==> config.mk <==
export PLATFORM = ihp-sg13g2
export DESIGN_NAME = ldm_stm_seq
export DESIGN_NICKNAME = d
export VERILOG_FILES = /design/src/rtl/ldm_stm_seq_pkg.sv /design/src/rtl/ldm_stm_seq_lsb_enc.sv /design/src/rtl/ldm_stm_seq.sv
export SDC_FILE = /design/constraint.sdc
export NUM_CORES = 1
export LEC_CHECK = 0
export ABC_AREA = 1
export BUFFER_PORTS_ARGS = -buffer_cell sg13g2_buf_2
export CAP_MARGIN = 20
export CORE_ASPECT_RATIO = 1.2
export CORE_MARGIN = 20
export CORE_UTILIZATION = 30
export DETAILED_ROUTE_END_ITERATION = 10
export HOLD_SLACK_MARGIN = 0.1
export PLACE_DENSITY = 0.49
export SYNTH_ARGS = -nofsm -noshare
export SYNTH_HDL_FRONTEND = slang
export SYNTH_SLANG_ARGS = --single-unit
==> constraint.sdc <==
create_clock -name clk -period 4.92 [get_ports clk]
set_clock_uncertainty 0.1 [all_clocks]
set_input_delay 0.984 -clock clk [delete_from_list [all_inputs] [get_ports clk]]
set_output_delay 0.984 -clock clk [all_outputs]
set_load 0.01 [all_outputs]
==> src/rtl/ldm_stm_seq_pkg.sv <==
// rtl/ldm_stm_seq_pkg.sv - shared state type, stride constant and popcount helper
package ldm_stm_seq_pkg;

  localparam int unsigned WORD_BYTES = 4;

  typedef enum logic [1:0] {
    IDLE = 2'd0,
    XFER = 2'd1,
    FIN  = 2'd2
  } seq_state_e;

  // Number of registers named in a transfer mask.
  function automatic logic [4:0] popcount16(input logic [15:0] v);
    logic [4:0] c;
    c = '0;
    for (int i = 0; i < 16; i++) begin
      c = c + {4'd0, v[i]};
    end
    return c;
  endfunction

endpackage

==> src/rtl/ldm_stm_seq_lsb_enc.sv <==
// rtl/ldm_stm_seq_lsb_enc.sv - 16-bit lowest-set-bit encoder
module lsb_enc (
  input  logic [15:0] vec,
  output logic [3:0]  idx,
  output logic        valid
);

  // Scan from the top so the lowest set bit is the last one to write idx.
  always_comb begin
    idx = '0;
    for (int i = 15; i >= 0; i--) begin
      if (vec[i]) begin
        idx = 4'(i);
      end
    end
  end

  assign valid = |vec;

endmodule

==> src/rtl/ldm_stm_seq.sv <==
// rtl/ldm_stm_seq.sv - LDM/STM block transfer sequencer
module ldm_stm_seq
  import ldm_stm_seq_pkg::*;
#(
  parameter int unsigned WORD_BYTES = ldm_stm_seq_pkg::WORD_BYTES
) (
  input  logic        clk,
  input  logic        rst,
  input  logic        start,
  input  logic        is_load,
  input  logic [15:0] reg_list,
  input  logic [3:0]  base_reg,
  input  logic [31:0] base_val,
  input  logic        up,
  input  logic        pre,
  input  logic        wback,
  input  logic        mem_ready,
  input  logic [31:0] mem_rdata,
  input  logic [31:0] str_data,
  output logic [3:0]  str_addr,
  output logic [31:0] mem_addr,
  output logic        mem_rd_en,
  output logic        mem_wr_en,
  output logic [31:0] mem_wdata,
  output logic [3:0]  w_addr1,
  output logic [31:0] w_data1,
  output logic        w_en1,
  output logic [3:0]  w_addr2,
  output logic [31:0] w_data2,
  output logic        w_en2,
  output logic        busy,
  output logic        done
);

  localparam logic [31:0] STRIDE = 32'(WORD_BYTES);

  seq_state_e  state_q, state_d;
  logic [15:0] rem_q, rem_d;
  logic [31:0] addr_q, addr_d;
  logic        is_load_q, is_load_d;
  logic [3:0]  base_reg_q, base_reg_d;
  logic        wb_en_q, wb_en_d;
  logic [31:0] wb_val_q, wb_val_d;
  logic        ld_pend_q, ld_pend_d;
  logic [3:0]  ld_reg_q, ld_reg_d;
  logic        busy_q, busy_d;
  logic        done_q, done_d;
  logic        rd_en_q, rd_en_d;
  logic        wr_en_q, wr_en_d;
  logic        w_en2_q, w_en2_d;

  logic [3:0]  cur_idx;
  logic        cur_valid;
  logic [4:0]  n_w;
  logic [31:0] span_w;
  logic        wb_en_w;
  logic [15:0] rem_next_w;

  lsb_enc u_lsb_enc (
    .vec   (rem_q),
    .idx   (cur_idx),
    .valid (cur_valid)
  );

  // Next-state and next-output computation for the transfer sequencer.
  always_comb begin
    state_d    = state_q;
    rem_d      = rem_q;
    addr_d     = addr_q;
    is_load_d  = is_load_q;
    base_reg_d = base_reg_q;
    wb_en_d    = wb_en_q;
    wb_val_d   = wb_val_q;
    ld_pend_d  = 1'b0;
    ld_reg_d   = ld_reg_q;
    busy_d     = busy_q;
    done_d     = 1'b0;
    rd_en_d    = rd_en_q;
    wr_en_d    = wr_en_q;
    w_en2_d    = 1'b0;

    n_w        = popcount16(reg_list);
    span_w     = STRIDE * {27'd0, n_w};
    // A load that names the base register owns that register's final value.
    wb_en_w    = wback && !(is_load && reg_list[base_reg]);
    rem_next_w = rem_q & (rem_q - 16'd1);

    case (state_q)
      IDLE: begin
        busy_d  = 1'b0;
        rd_en_d = 1'b0;
        wr_en_d = 1'b0;
        if (start) begin
          is_load_d  = is_load;
          base_reg_d = base_reg;
          rem_d      = reg_list;
          wb_en_d    = wb_en_w;
          wb_val_d   = up ? (base_val + span_w) : (base_val - span_w);
          if (up) begin
            addr_d = pre ? (base_val + STRIDE) : base_val;
          end else begin
            addr_d = pre ? (base_val - span_w) : (base_val - span_w + STRIDE);
          end
          busy_d = 1'b1;
          if (n_w == 5'd0) begin
            state_d = FIN;
            done_d  = 1'b1;
            w_en2_d = wb_en_w;
          end else begin
            state_d = XFER;
            rd_en_d = is_load;
            wr_en_d = !is_load;
          end
        end
      end
      XFER: begin
        if (mem_ready && cur_valid) begin
          ld_pend_d = is_load_q;
          ld_reg_d  = cur_idx;
          rem_d     = rem_next_w;
          addr_d    = addr_q + STRIDE;
          if (rem_next_w == 16'd0) begin
            state_d = FIN;
            done_d  = 1'b1;
            w_en2_d = wb_en_q;
            rd_en_d = 1'b0;
            wr_en_d = 1'b0;
          end
        end
      end
      FIN: begin
        state_d = IDLE;
        busy_d  = 1'b0;
        rd_en_d = 1'b0;
        wr_en_d = 1'b0;
      end
      default: begin
        state_d = IDLE;
        busy_d  = 1'b0;
        rd_en_d = 1'b0;
        wr_en_d = 1'b0;
      end
    endcase
  end

  // State and registered outputs; reset drops any pending load write.
  always_ff @(posedge clk) begin
    if (rst) begin
      state_q    <= IDLE;
      rem_q      <= '0;
      addr_q     <= '0;
      is_load_q  <= 1'b0;
      base_reg_q <= '0;
      wb_en_q    <= 1'b0;
      wb_val_q   <= '0;
      ld_pend_q  <= 1'b0;
      ld_reg_q   <= '0;
      busy_q     <= 1'b0;
      done_q     <= 1'b0;
      rd_en_q    <= 1'b0;
      wr_en_q    <= 1'b0;
      w_en2_q    <= 1'b0;
    end else begin
      state_q    <= state_d;
      rem_q      <= rem_d;
      addr_q     <= addr_d;
      is_load_q  <= is_load_d;
      base_reg_q <= base_reg_d;
      wb_en_q    <= wb_en_d;
      wb_val_q   <= wb_val_d;
      ld_pend_q  <= ld_pend_d;
      ld_reg_q   <= ld_reg_d;
      busy_q     <= busy_d;
      done_q     <= done_d;
      rd_en_q    <= rd_en_d;
      wr_en_q    <= wr_en_d;
      w_en2_q    <= w_en2_d;
    end
  end

  assign str_addr  = cur_idx;
  assign mem_addr  = addr_q;
  assign mem_rd_en = rd_en_q;
  assign mem_wr_en = wr_en_q;
  assign mem_wdata = str_data;
  assign w_addr1   = ld_reg_q;
  assign w_data1   = mem_rdata;
  assign w_en1     = ld_pend_q;
  assign w_addr2   = base_reg_q;
  assign w_data2   = wb_val_q;
  assign w_en2     = w_en2_q;
  assign busy      = busy_q;
  assign done      = done_q;

endmodule

# --- Word level (Yosys, flattened, before mapping) ---
# Index checks and enable logic that the tools add are counted.
op_classes:
  addsub: 21
  order_cmp: 1
  eq_ne: 4
  mux: 53
  bitwise_logic: 3
  reduce_logical: 16
ops:
  columns: ["cell", "n"]
  rows:
  - ["two-way mux 32 bit", 6]
  - ["adder 32 x 3 -> 32 bit, second input constant", 3]
  - ["two-way mux 4 bit", 16]
  - ["case mux 32 bit (2 select lines)", 1]
  - ["adder 5 x 1 -> 5 bit", 11]
  - ["adder 32 x 7 -> 32 bit", 1]
  - ["two-way mux 16 bit", 2]
  - ["case mux 16 bit (2 select lines)", 1]
  - ["subtractor 32 x 7 -> 32 bit", 1]
  - ["AND 16 bit", 1]
  - ["zero test 16 bit", 1]
  - ["two-way mux 1 bit", 16]
  - ["OR reduction 16 bit", 1]
  - ["subtractor 16 x 1 -> 16 bit, second input constant", 1]
  - ["case mux 1 bit (2 select lines)", 5]
  - ["two-way mux 2 bit", 4]
  - ["!= test 2 bit, second input constant", 3]
  - ["AND reduction 2 bit", 3]
  - ["AND reduction 3 bit", 2]
  - ["adder 4 x 1 -> 5 bit", 1]
  - ["zero test 5 bit", 1]
  - ["< comparator 4 x 5 -> 1 bit, second input constant", 1]
  - ["adder 3 x 1 -> 4 bit", 1]
  - ["binary-select mux 1 bit (select 4 bit)", 1]
  - ["10 further kinds", 14]
totals:
  regBits: 98
  input_bits: 124
  output_inout_bits: 146

# --- Longest topological paths before layout ---
# Gate-level depths: netlist (run 1).
logic_depth:
  depth_word: 21
  depth_mapped: 48

# --- By module ---
# Synthesis (run 1) repeated with hierarchy kept, for this count alone.
hier_totals:
  cells_unflattened: 1445
  area_unflattened_um2: 16186.1
modules_own_cells:
  columns: ["module", "instances", "cells_each", "area_per_inst_um2"]
  rows:
  - ["ldm_stm_seq", 1, 1396, 15761.5]
  - ["lsb_enc", 1, 49, 424.6]

# --- Least setup slack after synthesis (run 1) ---
# No wires, ideal clock.
synth_path:
  kind: "in2reg"
  startpoint: "input reg_list[11]"
  endpoint: "register addr_q[31], in the netlist mem_addr[31]"
  setup_time_ps: 126
  arrival_ps: 4220
  required_time_ps: 4694
  slack_ps: 474
  cell_stages: 36
  n_path_buf: 2
  path_cell_list: "xnor2_1 -> xnor2_1 -> xnor2_1 -> xnor2_1 -> a21oi_2 -> inv_1 -> nand2_1 -> nand3_1 -> and2_1 -> xor2_1 -> nand2b_1 -> nand2_2 -> nand2_1 -> nand2_2 -> nand2_2 -> nand2_2 -> nand2_2 -> nand2_2 -> nand2_2 -> nand4_1 -> nor3_2 -> nand4_1 -> buf_4 -> nor3_2 -> nand2_1 -> xnor2_1 -> nand3_1 -> nor2_2 -> nand3_1 -> buf_2 -> nor3_2 -> nand2_1 -> nand2_1 -> nand3_1 -> nand2_1 -> a21oi_2"
synth_via:
  elab_chain_len: 11
synth_lines:
  columns: ["item", "line", "rtl"]
  rows:
  - ["start, declared", "ldm_stm_seq.sv:11", "input logic [15:0] reg_list,"]
  - ["adder 5 x 1 -> 5 bit * (5 in series)", "ldm_stm_seq_pkg.sv:17", "c = c + {4'd0, v[i]};"]
  - ["subtractor 32 x 7 -> 32 bit *", "ldm_stm_seq.sv:102", "addr_d = pre ? (base_val - span_w) : (base_val - span_w + STRIDE);"]
  - ["adder 32 x 3 -> 32 bit", "ldm_stm_seq.sv:102", null]
  - ["two-way mux 32 bit *", "ldm_stm_seq.sv:102", null]
  - ["two-way mux 32 bit *", "ldm_stm_seq.sv:99", "if (up) begin"]
  - ["two-way mux 32 bit *", "ldm_stm_seq.sv:93", "if (start) begin"]
  - ["case mux 32 bit (2 select lines) *", "ldm_stm_seq.sv:88", "case (state_q)"]
  - ["end signal, assigned", "ldm_stm_seq.sv:166", "addr_q <= addr_d;"]
  - ["end, declared", "ldm_stm_seq.sv:39", "logic [31:0] addr_q, addr_d;"]
# Mark *: on every way between the ends. The rest lies on a longest branch, timed or not. The select of a mux whose other input is x is not followed.
# A chain may end at the register's enable or synchronous reset.

# --- Worst setup path in the final report (run 1) ---
layout_path:
  startpoint: "input reg_list[1]"
  endpoint: "register addr_q[31], in the netlist mem_addr[31]"
layout_via:
  elab_chain_len: 21
layout_lines:
  columns: ["item", "line"]
  rows:
  - ["adder 1 x 1 -> 2 bit *", "ldm_stm_seq_pkg.sv:17"]
  - ["adder 2 x 1 -> 3 bit *", "ldm_stm_seq_pkg.sv:17"]
  - ["adder 3 x 1 -> 4 bit *", "ldm_stm_seq_pkg.sv:17"]
  - ["adder 4 x 1 -> 5 bit *", "ldm_stm_seq_pkg.sv:17"]
  - ["adder 5 x 1 -> 5 bit * (11 in series)", "ldm_stm_seq_pkg.sv:17"]
  - ["subtractor 32 x 7 -> 32 bit *", "ldm_stm_seq.sv:102"]
  - ["adder 32 x 3 -> 32 bit", "ldm_stm_seq.sv:102"]
  - ["two-way mux 32 bit *", "ldm_stm_seq.sv:102"]
  - ["two-way mux 32 bit *", "ldm_stm_seq.sv:99"]
  - ["two-way mux 32 bit *", "ldm_stm_seq.sv:93"]
  - ["case mux 32 bit (2 select lines) *", "ldm_stm_seq.sv:88"]
# Marked as above.

==> flow_summary.json, run 1 <==
{
  "status": "finished with violations",
  "violations": "max-fanout violations",
  "fp.dieH_um": 291,
  "drt-initial-drc-count": 524,
  "clkTransAtPathRegs_ns": 0.03,
  "avgSynthCellArea_um2": 11.1,
  "h-tree-depth": 4,
  "grt_max_degree": 17,
  "fin_nets": 1839,
  "path_class": "primary input to register",
  "worst_ep_required_time_ns": 5.00,
  "num_tap_cells": 0,
  "p_per_area_nw_per_um2": 158,
  "synth_compound_area_share_pct": 21.3,
  "postSynthCellCount": 1418,
  "cp_common_cell": "nand3_1",
  "worst_slack_ns": 0.105,
  "cap_violations": 0,
  "start_kind": "primary input",
  "synth_top_area_share_pct": 30.4,
  "ir_drop_mv": 2.23,
  "power_mw": 3.03,
  "tightest_slew_ns": 0.336,
  "gr-usage-all-layers_pct": 8.05,
  "grt_pass1_vias": 9540,
  "wl_per_cell_um": 26.3,
  "post_layout_nonfiller_instances": 1727,
  "dr_total_vias": 9965,
  "drt.antenna.violating_nets": 0,
  "final_util_pct": 37.3,
  "io_pins": 270,
  "crit_slowest_cell": "nor3_2",
  "diodes": 0,
  "reg2reg_from": "mem_addr[3]",
  "numCtsBuffers": 17,
  "arrival_ns": 4.89,
  "flow.area_growth_from_synthesis_pct": 21.4,
  "period_needed_ns": 4.82,
  "wl_mm": 45.4,
  "yosys.area_share.simple_pct": 30.9,
  "ys_seq_elements": 98,
  "rsz0062_at_grt": "true",
  "hold_path_class": "register to register",
  "drv_fanout": 1,
  "slew-limit-headroom_pct": 86.6,
  "antenna_found_initial": 0,
  "synth.area.mux_share_pct": 0,
  "synth_comb_area_leader": "simple AND/OR/NAND/NOR gates",
  "drive_above_1_share_pct": 15.3,
  "cts-root-buf": "buf_8",
  "ys_types": 30,
  "coreArea_um2": 51400,
  "p_leak_nw": 2070,
  "cts.sinks": 98,
  "start_util_pct": 30.7,
  "crit_buf_inv": 7,
  "yosysTopAreaCell": "dfrbpq_1",
  "die_area_um2": 72700,
  "synthFlopType": "dfrbpq_1",
  "yosys.area_share.xor_xnor_pct": 4.96,
  "pre_cts_ws_ns": -0.140,
  "grt_remaining_overflow": 0,
  "max-clock-path-buffers": 2,
  "synth_area_leaders": "dfrbpq_1 30%, a21oi_1 11%, nand2_1 10%",
  "drc": 0,
  "io_buffers": 141,
  "fmax_ghz": 0.208,
  "clk_latency_ns": 0.31,
  "yosysMostFrequentCell": "nand2_1",
  "wirelength_metal2_mm": 25.2,
  "synth_common_cells": "220 x nand2_1, 200 x a21oi_1, 182 x inv_1",
  "setup_viol": 0,
  "critPathLaunch": "reg_list[1]",
  "routed_via_density": 5.77,
  "cts_tree": "done",
  "metal3_length_mm": 18.3,
  "route.metal4.wl_mm": 1.86,
  "path_delay_family": "simple AND/OR/NAND/NOR gates",
  "num_rows": 65,
  "finalMaxSlewViolations": 0,
  "cpPeakStageDelay_ns": 0.21,
  "die_w_um": 249,
  "synth_seq_area_share_pct": 30.4,
  "placed_area_um2": 17700,
  "routabilityCongestion": 0.508,
  "grt_pass1_wl_mm": 66.0,
  "min_period_over_period_pct": 97.9,
  "final_hold_viol_count": 0,
  "syn_area_um2": 15800,
  "crit_path_max_fanout": 5,
  "dp.cells": 1650,
  "hpwl_mm": 38.0,
  "hp-start": "is_load_q",
  "synth_warnings": 1,
  "cp-end-kind": "register",
  "drt_pass1_iterations": 5,
  "stdcell_area_um2": 19200
}
-- timing repair --
action	4_1_cts	5_1_grt
setup buffers	0	46
setup endpoints to repair	0	13
resized for setup	0	56
hold buffers	0	0
-- metrics by stage --
step	TNS, ns	hold WS, ns
CTS	0	0.191
floorplan	0	0.158
detailed placement	-0.937	0.180
global route	-1.07	0.207
global placement	-0.0809	0.173
finish	0	0.186
-- kinds of logic (layout without fill, tap and decap cells) --
kind of cell | count (synthesis) | after routing
xor+xnor | 54 | 54
simple gates | 593 | 593
other cells | 1 | 98
flops | 98 | 98
buf+inv | 314 | 526
compound gates | 358 | 358
-- layout by cell type (no fill, tap or decap), types with 5 or more instances in the layout --
| cell | count |
|---|---|
| a221oi_1 | 9 |
| buf_16 | 18 |
| nand4_1 | 11 |
| xnor2_1 | 49 |
| nand3b_1 | 5 |
| a21oi_2 | 6 |
| nand3_1 | 81 |
| inv_1 | 190 |
| a21o_1 | 8 |
| nor4_1 | 5 |
| and2_1 | 8 |
| a21oi_1 | 198 |
| nand2_1 | 199 |
| tiehi | 98 |
| nor3_1 | 27 |
| nand2_2 | 51 |
| nor2_1 | 146 |
| nor2b_1 | 10 |
| inv_2 | 8 |
| buf_1 | 161 |
| buf_2 | 144 |
| o21ai_1 | 132 |
| nand2b_1 | 14 |
| xor2_1 | 5 |
| a22oi_1 | 5 |
| nor2_2 | 22 |
| nor3_2 | 7 |
| dfrbpq_1 | 98 |
-- cell type report --
cell class              instances  area (um2)
repair buffers                311        2640
clock inverters                14        76.2
fillers                      3506       32300
multi-input cells            1005        9170
flip-flops and latches         98        4800
tie cells                      98         711
clock buffers                  17         749
inverters                     184        1020
-- layer usage --
| layer | GRT usage (%) | part of all wire, % | up-vias |
|---|---|---|---|
| Metal5 | 0 | 0 | - |
| Metal1 | - | - | 5124 |
| Metal2 | 21.5 | 56 | 4541 |
| Metal3 | 11.6 | 40 | 300 |
| Metal4 | 0.0477 | 4.1 | 0 |
-- tightest hold or removal path, cell delays in order (launching register included) --
cell and delay (ns):
dfrbpq_1 0.17, inv_1 0.04, nor3_1 0.04
-- sequential cells by signal, summed over array words and instances, names as in the netlist --
name       count
w_en2          1
mem_rd_en      1
wb_en_q        1
mem_wr_en      1
is_load_q      1
done           1
rem_q         16
w_data2       32
w_addr2        4
w_en1          1
w_addr1        4
state_q        2
mem_addr      32
busy           1
-- report_power, final --
part	internal, mW	switching [mW]
logic	0.350	0.593
clock network	0.496	0.282
registers	1.24	0.0619
-- path summary, 6_finish.rpt --
check	endpoint	slack [ns]	cells after the start
setup / recovery	mem_addr[31]	0.10	37
hold / removal	w_en1	0.19	2
setup reg to reg	mem_addr[31]	0.94	37
hold reg to reg	w_en1	0.19	2
Power figures use the tool's default switching activity.
==> inputs of run 2 (changes only) <==
ABC_AREA = 0   (was 1)
CORE_ASPECT_RATIO = 0.9   (was 1.2)
PLACE_DENSITY = 0.48   (was 0.49)
==> flow_summary.json, run 2 <==
{
  "status": "finished with violations",
  "violations": "max-fanout violations",
  "gr-usage-all-layers_pct": 8.37,
  "grt_remaining_overflow": 0,
  "io_buffers": 141,
  "routed_via_density": 6.39,
  "clkTransAtPathRegs_ns": 0.03,
  "ir_drop_mv": 3.43,
  "placed_area_um2": 18600,
  "io_pins": 270,
  "worst_ep_required_time_ns": 5.01,
  "crit_buf_inv": 3,
  "synth_common_cells": "180 x buf_1, 152 x nand2_1, 140 x o21ai_1",
  "fin_nets": 1708,
  "fp.dieH_um": 268,
  "grt_max_degree": 17,
  "num_tap_cells": 0,
  "synth_warnings": 1,
  "dr_total_vias": 10200,
  "cp_common_cell": "xnor2_1",
  "grt_pass1_wl_mm": 75.3,
  "num_rows": 59,
  "routabilityCongestion": 0.485,
  "path_delay_family": "XOR/XNOR gates",
  "start_util_pct": 30.7,
  "avgSynthCellArea_um2": 12.2,
  "cts-root-buf": "buf_8",
  "drive_above_1_share_pct": 10.9,
  "finalMaxSlewViolations": 0,
  "min_period_over_period_pct": 90.6,
  "hold_path_class": "register to register",
  "fmax_ghz": 0.224,
  "mostFrequentLayoutCells": "152 x nand2_1, 143 x buf_2, 140 x o21ai_1",
  "multi_input_area_um2": 10700,
  "yosysTopAreaCell": "dfrbpq_1",
  "metal3_length_mm": 24.6,
  "clk_latency_ns": 0.31,
  "cts_tree": "done",
  "drt-initial-drc-count": 515,
  "cts.sinks": 98,
  "final_hold_viol_count": 0,
  "synth_compound_area_share_pct": 18.0,
  "start_kind": "primary input",
  "stdcell_area_um2": 19400,
  "antenna_found_initial": 0,
  "route.metal4.wl_mm": 1.42,
  "fillers": 3902,
  "die_area_um2": 78500,
  "cap_violations": 0,
  "wl_per_cell_um": 31.5,
  "p_leak_nw": 2350,
  "yosysMostFrequentCell": "buf_1",
  "wl_mm": 50.2,
  "tns_ns": 0,
  "crit_path_max_fanout": 8,
  "drc": 0,
  "hpwl_mm": 41.1,
  "wirelength_metal2_mm": 24.2,
  "postSynthCellCount": 1414,
  "cpPeakStageDelay_ns": 0.31,
  "synth_comb_area_leader": "simple AND/OR/NAND/NOR gates",
  "p_per_area_nw_per_um2": 154,
  "synthFlopType": "dfrbpq_1",
  "die_w_um": 293,
  "drt_pass1_iterations": 4,
  "slew-limit-headroom_pct": 78.0,
  "ys_seq_elements": 98,
  "seq_area_um2": 4800,
  "hold_buffers": 0,
  "coreArea_um2": 56300,
  "synth_top_area_share_pct": 27.8,
  "drv_fanout": 1,
  "period_needed_ns": 4.46,
  "power_mw": 2.98,
  "final_util_pct": 34.4,
  "crit_slowest_cell": "nand4_1",
  "path_class": "primary input to register",
  "setup_viol": 0,
  "layout_commonest_cell": "nand2_1",
  "numCtsBuffers": 17,
  "path_cells": "buf_2 -> xnor2_1 -> xnor2_1 -> xnor2_1 -> and2_1 -> mux2_1 -> nand4_1 -> xor2_1 -> xnor2_1 -> a21o_1 -> a221oi_1 -> or2_1 -> a21o_1 -> a221oi_1 -> buf_2 -> buf_1 -> o21ai_1 -> mux2_1 -> and4_1",
  "synth_area_leaders": "dfrbpq_1 28%, buf_1 7.6%, o21ai_1 7.3%",
  "tightest_slew_ns": 0.553,
  "grt_pass1_vias": 10500,
  "yosys.area_share.xor_xnor_pct": 4.37,
  "cp-end-kind": "register",
  "synth.area.mux_share_pct": 6.36,
  "rsz0062_at_grt": "false",
  "postCtsSetupBuffers": 0,
  "post_cts_resized": 0,
  "diodes": 0,
  "h-tree-depth": 4,
  "arrival_ns": 4.55,
  "drt.antenna.violating_nets": 0,
  "flow.area_growth_from_synthesis_pct": 12.2,
  "max-clock-path-buffers": 2,
  "yosys.area_share.simple_pct": 33.3,
  "synth_seq_area_share_pct": 27.8,
  "ys_types": 38,
  "syn_area_um2": 17300,
  "holdWs_ns": 0.175
}
==> run 2: cell count changes after synthesis, sizes merged, moves of 16 or more <==
cell / previous run / this run
inv: 184 / 48
nand2: 250 / 155
mux2: 0 / 50
and2: 8 / 42
a21oi: 204 / 98
nand4: 11 / 31
nor3: 34 / 53
or2: 0 / 30
buf: 130 / 195
nor2: 168 / 131
nand3: 81 / 103
or3: 0 / 16
a22oi: 5 / 40
nor4: 6 / 29
==> run 2: final timing paths <==
path,startpoint,end,slack (ns),cells after the start
max,reg_list[7],mem_addr[27],0.46,19
min,is_load_q,w_en1,0.18,1
max reg2reg,mem_addr[2],mem_addr[30],1.59,15
min reg2reg,is_load_q,w_en1,0.18,1
==> run 2: metal layers <==
layer / part of all wire (%) / GRT usage (%) / vias up
Metal1: - / - / 5195
Metal2: 48 / 18.9 / 4749
Metal3: 49 / 14.8 / 249
Metal4: 2.8 / 0.136 / 5
Metal5: 0.032 / 0 / -
==> run 2: kinds of logic after synthesis <==
family,count (synthesis)
AOI/OAI and AO/OA,316
xor gates and xnor gates,52
buffers and inverters,243
DFF,98
muxes,55
other,1
and+or+nand+nor,649
==> run 2: power breakdown <==
part,internal [mW],total [mW],switching [mW]
combinational,0.354,0.961,0.607
sequential,1.18,1.23,0.0482
clock,0.497,0.791,0.293
==> run 2: layout make-up <==
class	instances	area share [%]
flip-flops and latches	98	24.8
tie cells	98	3.67
clock buffers	17	3.86
multi-input cells	1072	55.3
repair buffers	249	10.7
inverters	48	1.36
clock inverters	14	0.393
==> run 2: metrics by stage <==
step	setup WS, ns	instances
2_1_floorplan	0.783	1511
3_3_place_gp	0.250	1565
3_5_place_dp	0.197	1565
4_1_cts	0.530	1596
5_1_grt	0.169	1596
6_report	0.461	1596
==> run 2: worst reg2reg max path: cells and delay by family (launching register included) <==
family           cells  stage delay [ns]
AND/OR/NAND/NOR     13             2.62
flip-flops           1             0.27
AO/OA/AOI/OAI        2             0.22
==> inputs of run 3 (changes only) <==
CORE_UTILIZATION = 25   (was 30)
GPL_TIMING_DRIVEN = 1   (was unset)
PLACE_DENSITY = 0.41   (was 0.48)
==> flow_summary.json, run 3 (synthesized netlist as in run 2, its figures left out) <==
{
  "arrival_ns": 4.56,
  "reg2reg_from": "mem_addr[2]",
  "grt_remaining_overflow": 0,
  "dr_total_vias": 10200,
  "cts-root-buf": "buf_8",
  "hp-start": "is_load_q",
  "wl_per_cell_um": 33.3,
  "tightest_slew_ns": 0.563,
  "antenna_found_initial": 0,
  "critPathLaunch": "reg_list[9]",
  "die_area_um2": 91800,
  "clk_latency_ns": 0.31,
  "num_rows": 65,
  "min_period_over_period_pct": 90.8,
  "violations": "max-fanout violations",
  "drv_fanout": 1,
  "fp.dieH_um": 289,
  "routed.top_layer": "Metal5",
  "fin_nets": 1715,
  "routed_via_density": 6.34,
  "max-clock-path-buffers": 2,
  "status": "finished with violations",
  "holdWs_ns": 0.181,
  "fmax_ghz": 0.224,
  "h-tree-depth": 4,
  "post_cts_resized": 0,
  "finalMaxSlewViolations": 0,
  "hpwl_mm": 43.9,
  "postCtsSetupBuffers": 0,
  "period_needed_ns": 4.47,
  "grt_pass1_vias": 10400,
  "crit_path_max_fanout": 6,
  "num_tap_cells": 0,
  "layout_commonest_cell": "nand2_1",
  "start_kind": "primary input",
  "routabilityCongestion": 0.513,
  "drt.antenna.violating_nets": 0,
  "worst_ep_required_time_ns": 5.02,
  "cts_tree": "done",
  "numCtsBuffers": 17,
  "cts.sinks": 98,
  "hold_path_class": "register to register",
  "io_pins": 270,
  "tns_ns": 0,
  "rsz0062_at_grt": "false",
  "path_class": "primary input to register",
  "grt_max_degree": 17,
  "drc": 0,
  "wirelength_metal2_mm": 26.1,
  "gr-usage-all-layers_pct": 7.48,
  "clkTransAtPathRegs_ns": 0.03,
  "power_mw": 3.00,
  "setup_viol": 0,
  "coreArea_um2": 68000,
  "cp-end-kind": "register",
  "grt_pass1_wl_mm": 78.3,
  "io_buffers": 141,
  "drt_pass1_iterations": 5,
  "hold_buffers": 0,
  "wl_mm": 53.4,
  "slew-limit-headroom_pct": 77.5,
  "flow.area_growth_from_synthesis_pct": 12.4,
  "ir_drop_mv": 2.05,
  "final_hold_viol_count": 0,
  "diodes": 0,
  "mostFrequentLayoutCells": "152 x nand2_1, 142 x buf_2, 140 x o21ai_1",
  "start_util_pct": 25.4,
  "drive_above_1_share_pct": 10.8,
  "drt-initial-drc-count": 558,
  "p_per_area_nw_per_um2": 154,
  "metal3_length_mm": 26.3,
  "route.metal4.wl_um": 957,
  "cap_violations": 0,
  "die_w_um": 317,
  "p_leak_nw": 3080
}
[run 3: cell count changes in the layout (fill, tap and decap cells not counted)]
cell	change
buf_1	+8
buf_2	-1
[run 3: final cells by class]
class,count,area [um2]
flip-flops and latches,98,4800
multi-input cells,1072,10700
repair buffers,256,2120
clock inverters,14,76.2
inverters,48,263
tie cells,98,711
clock buffers,17,749
fillers,4828,48600
[run 3: path summary, 6_finish.rpt]
check / end / slack (ns) / cells past startpoint
worst max register to register: mem_addr[30] / 1.43 / 15
worst max-delay path: mem_addr[27] / 0.45 / 18
worst min register to register: w_en1 / 0.18 / 1
worst min-delay path: w_en1 / 0.18 / 1
[run 3: routing by layer]
metal	vias up	global-route usage [%]
Metal5	-	0
Metal4	2	0.0601
Metal3	180	13.4
Metal2	4776	16.8
Metal1	5208	-
[run 3: worst max-delay path, stage by stage]
cell and delay [ns]:
buf_2 0.09, xnor2_1 0.26, xnor2_1 0.16, xnor2_1 0.27
and2_1 0.21, mux2_1 0.12, nand4_1 0.18, buf_1 0.15
mux2_1 0.18, a221oi_1 0.13, nor4_2 0.31, xnor2_1 0.21
xnor2_1 0.20, or2_1 0.20, nor4_1 0.40, a22oi_1 0.18
mux2_1 0.17, and4_1 0.15
[run 3: where the power goes]
group | switching [mW] | total [mW] | internal [mW]
combinational | 0.627 | 0.983 | 0.356
clock | 0.287 | 0.787 | 0.497
sequential | 0.0496 | 1.23 | 1.18
total | 0.963 | 3.00 | 2.03
[run 3: through the flow]
stage | util (%) | instance area (um2) | setup slack (ns) | cells
floorplan | - | 18000 | 0.783 | 1511
global placement | 27.4 | 18600 | 0.262 | 1572
detailed placement | 27.4 | 18600 | 0.183 | 1572
CTS | 28.6 | 19400 | 0.531 | 1603
global route | 28.6 | 19400 | 0.202 | 1603
finish | 28.6 | 19400 | 0.454 | 1603
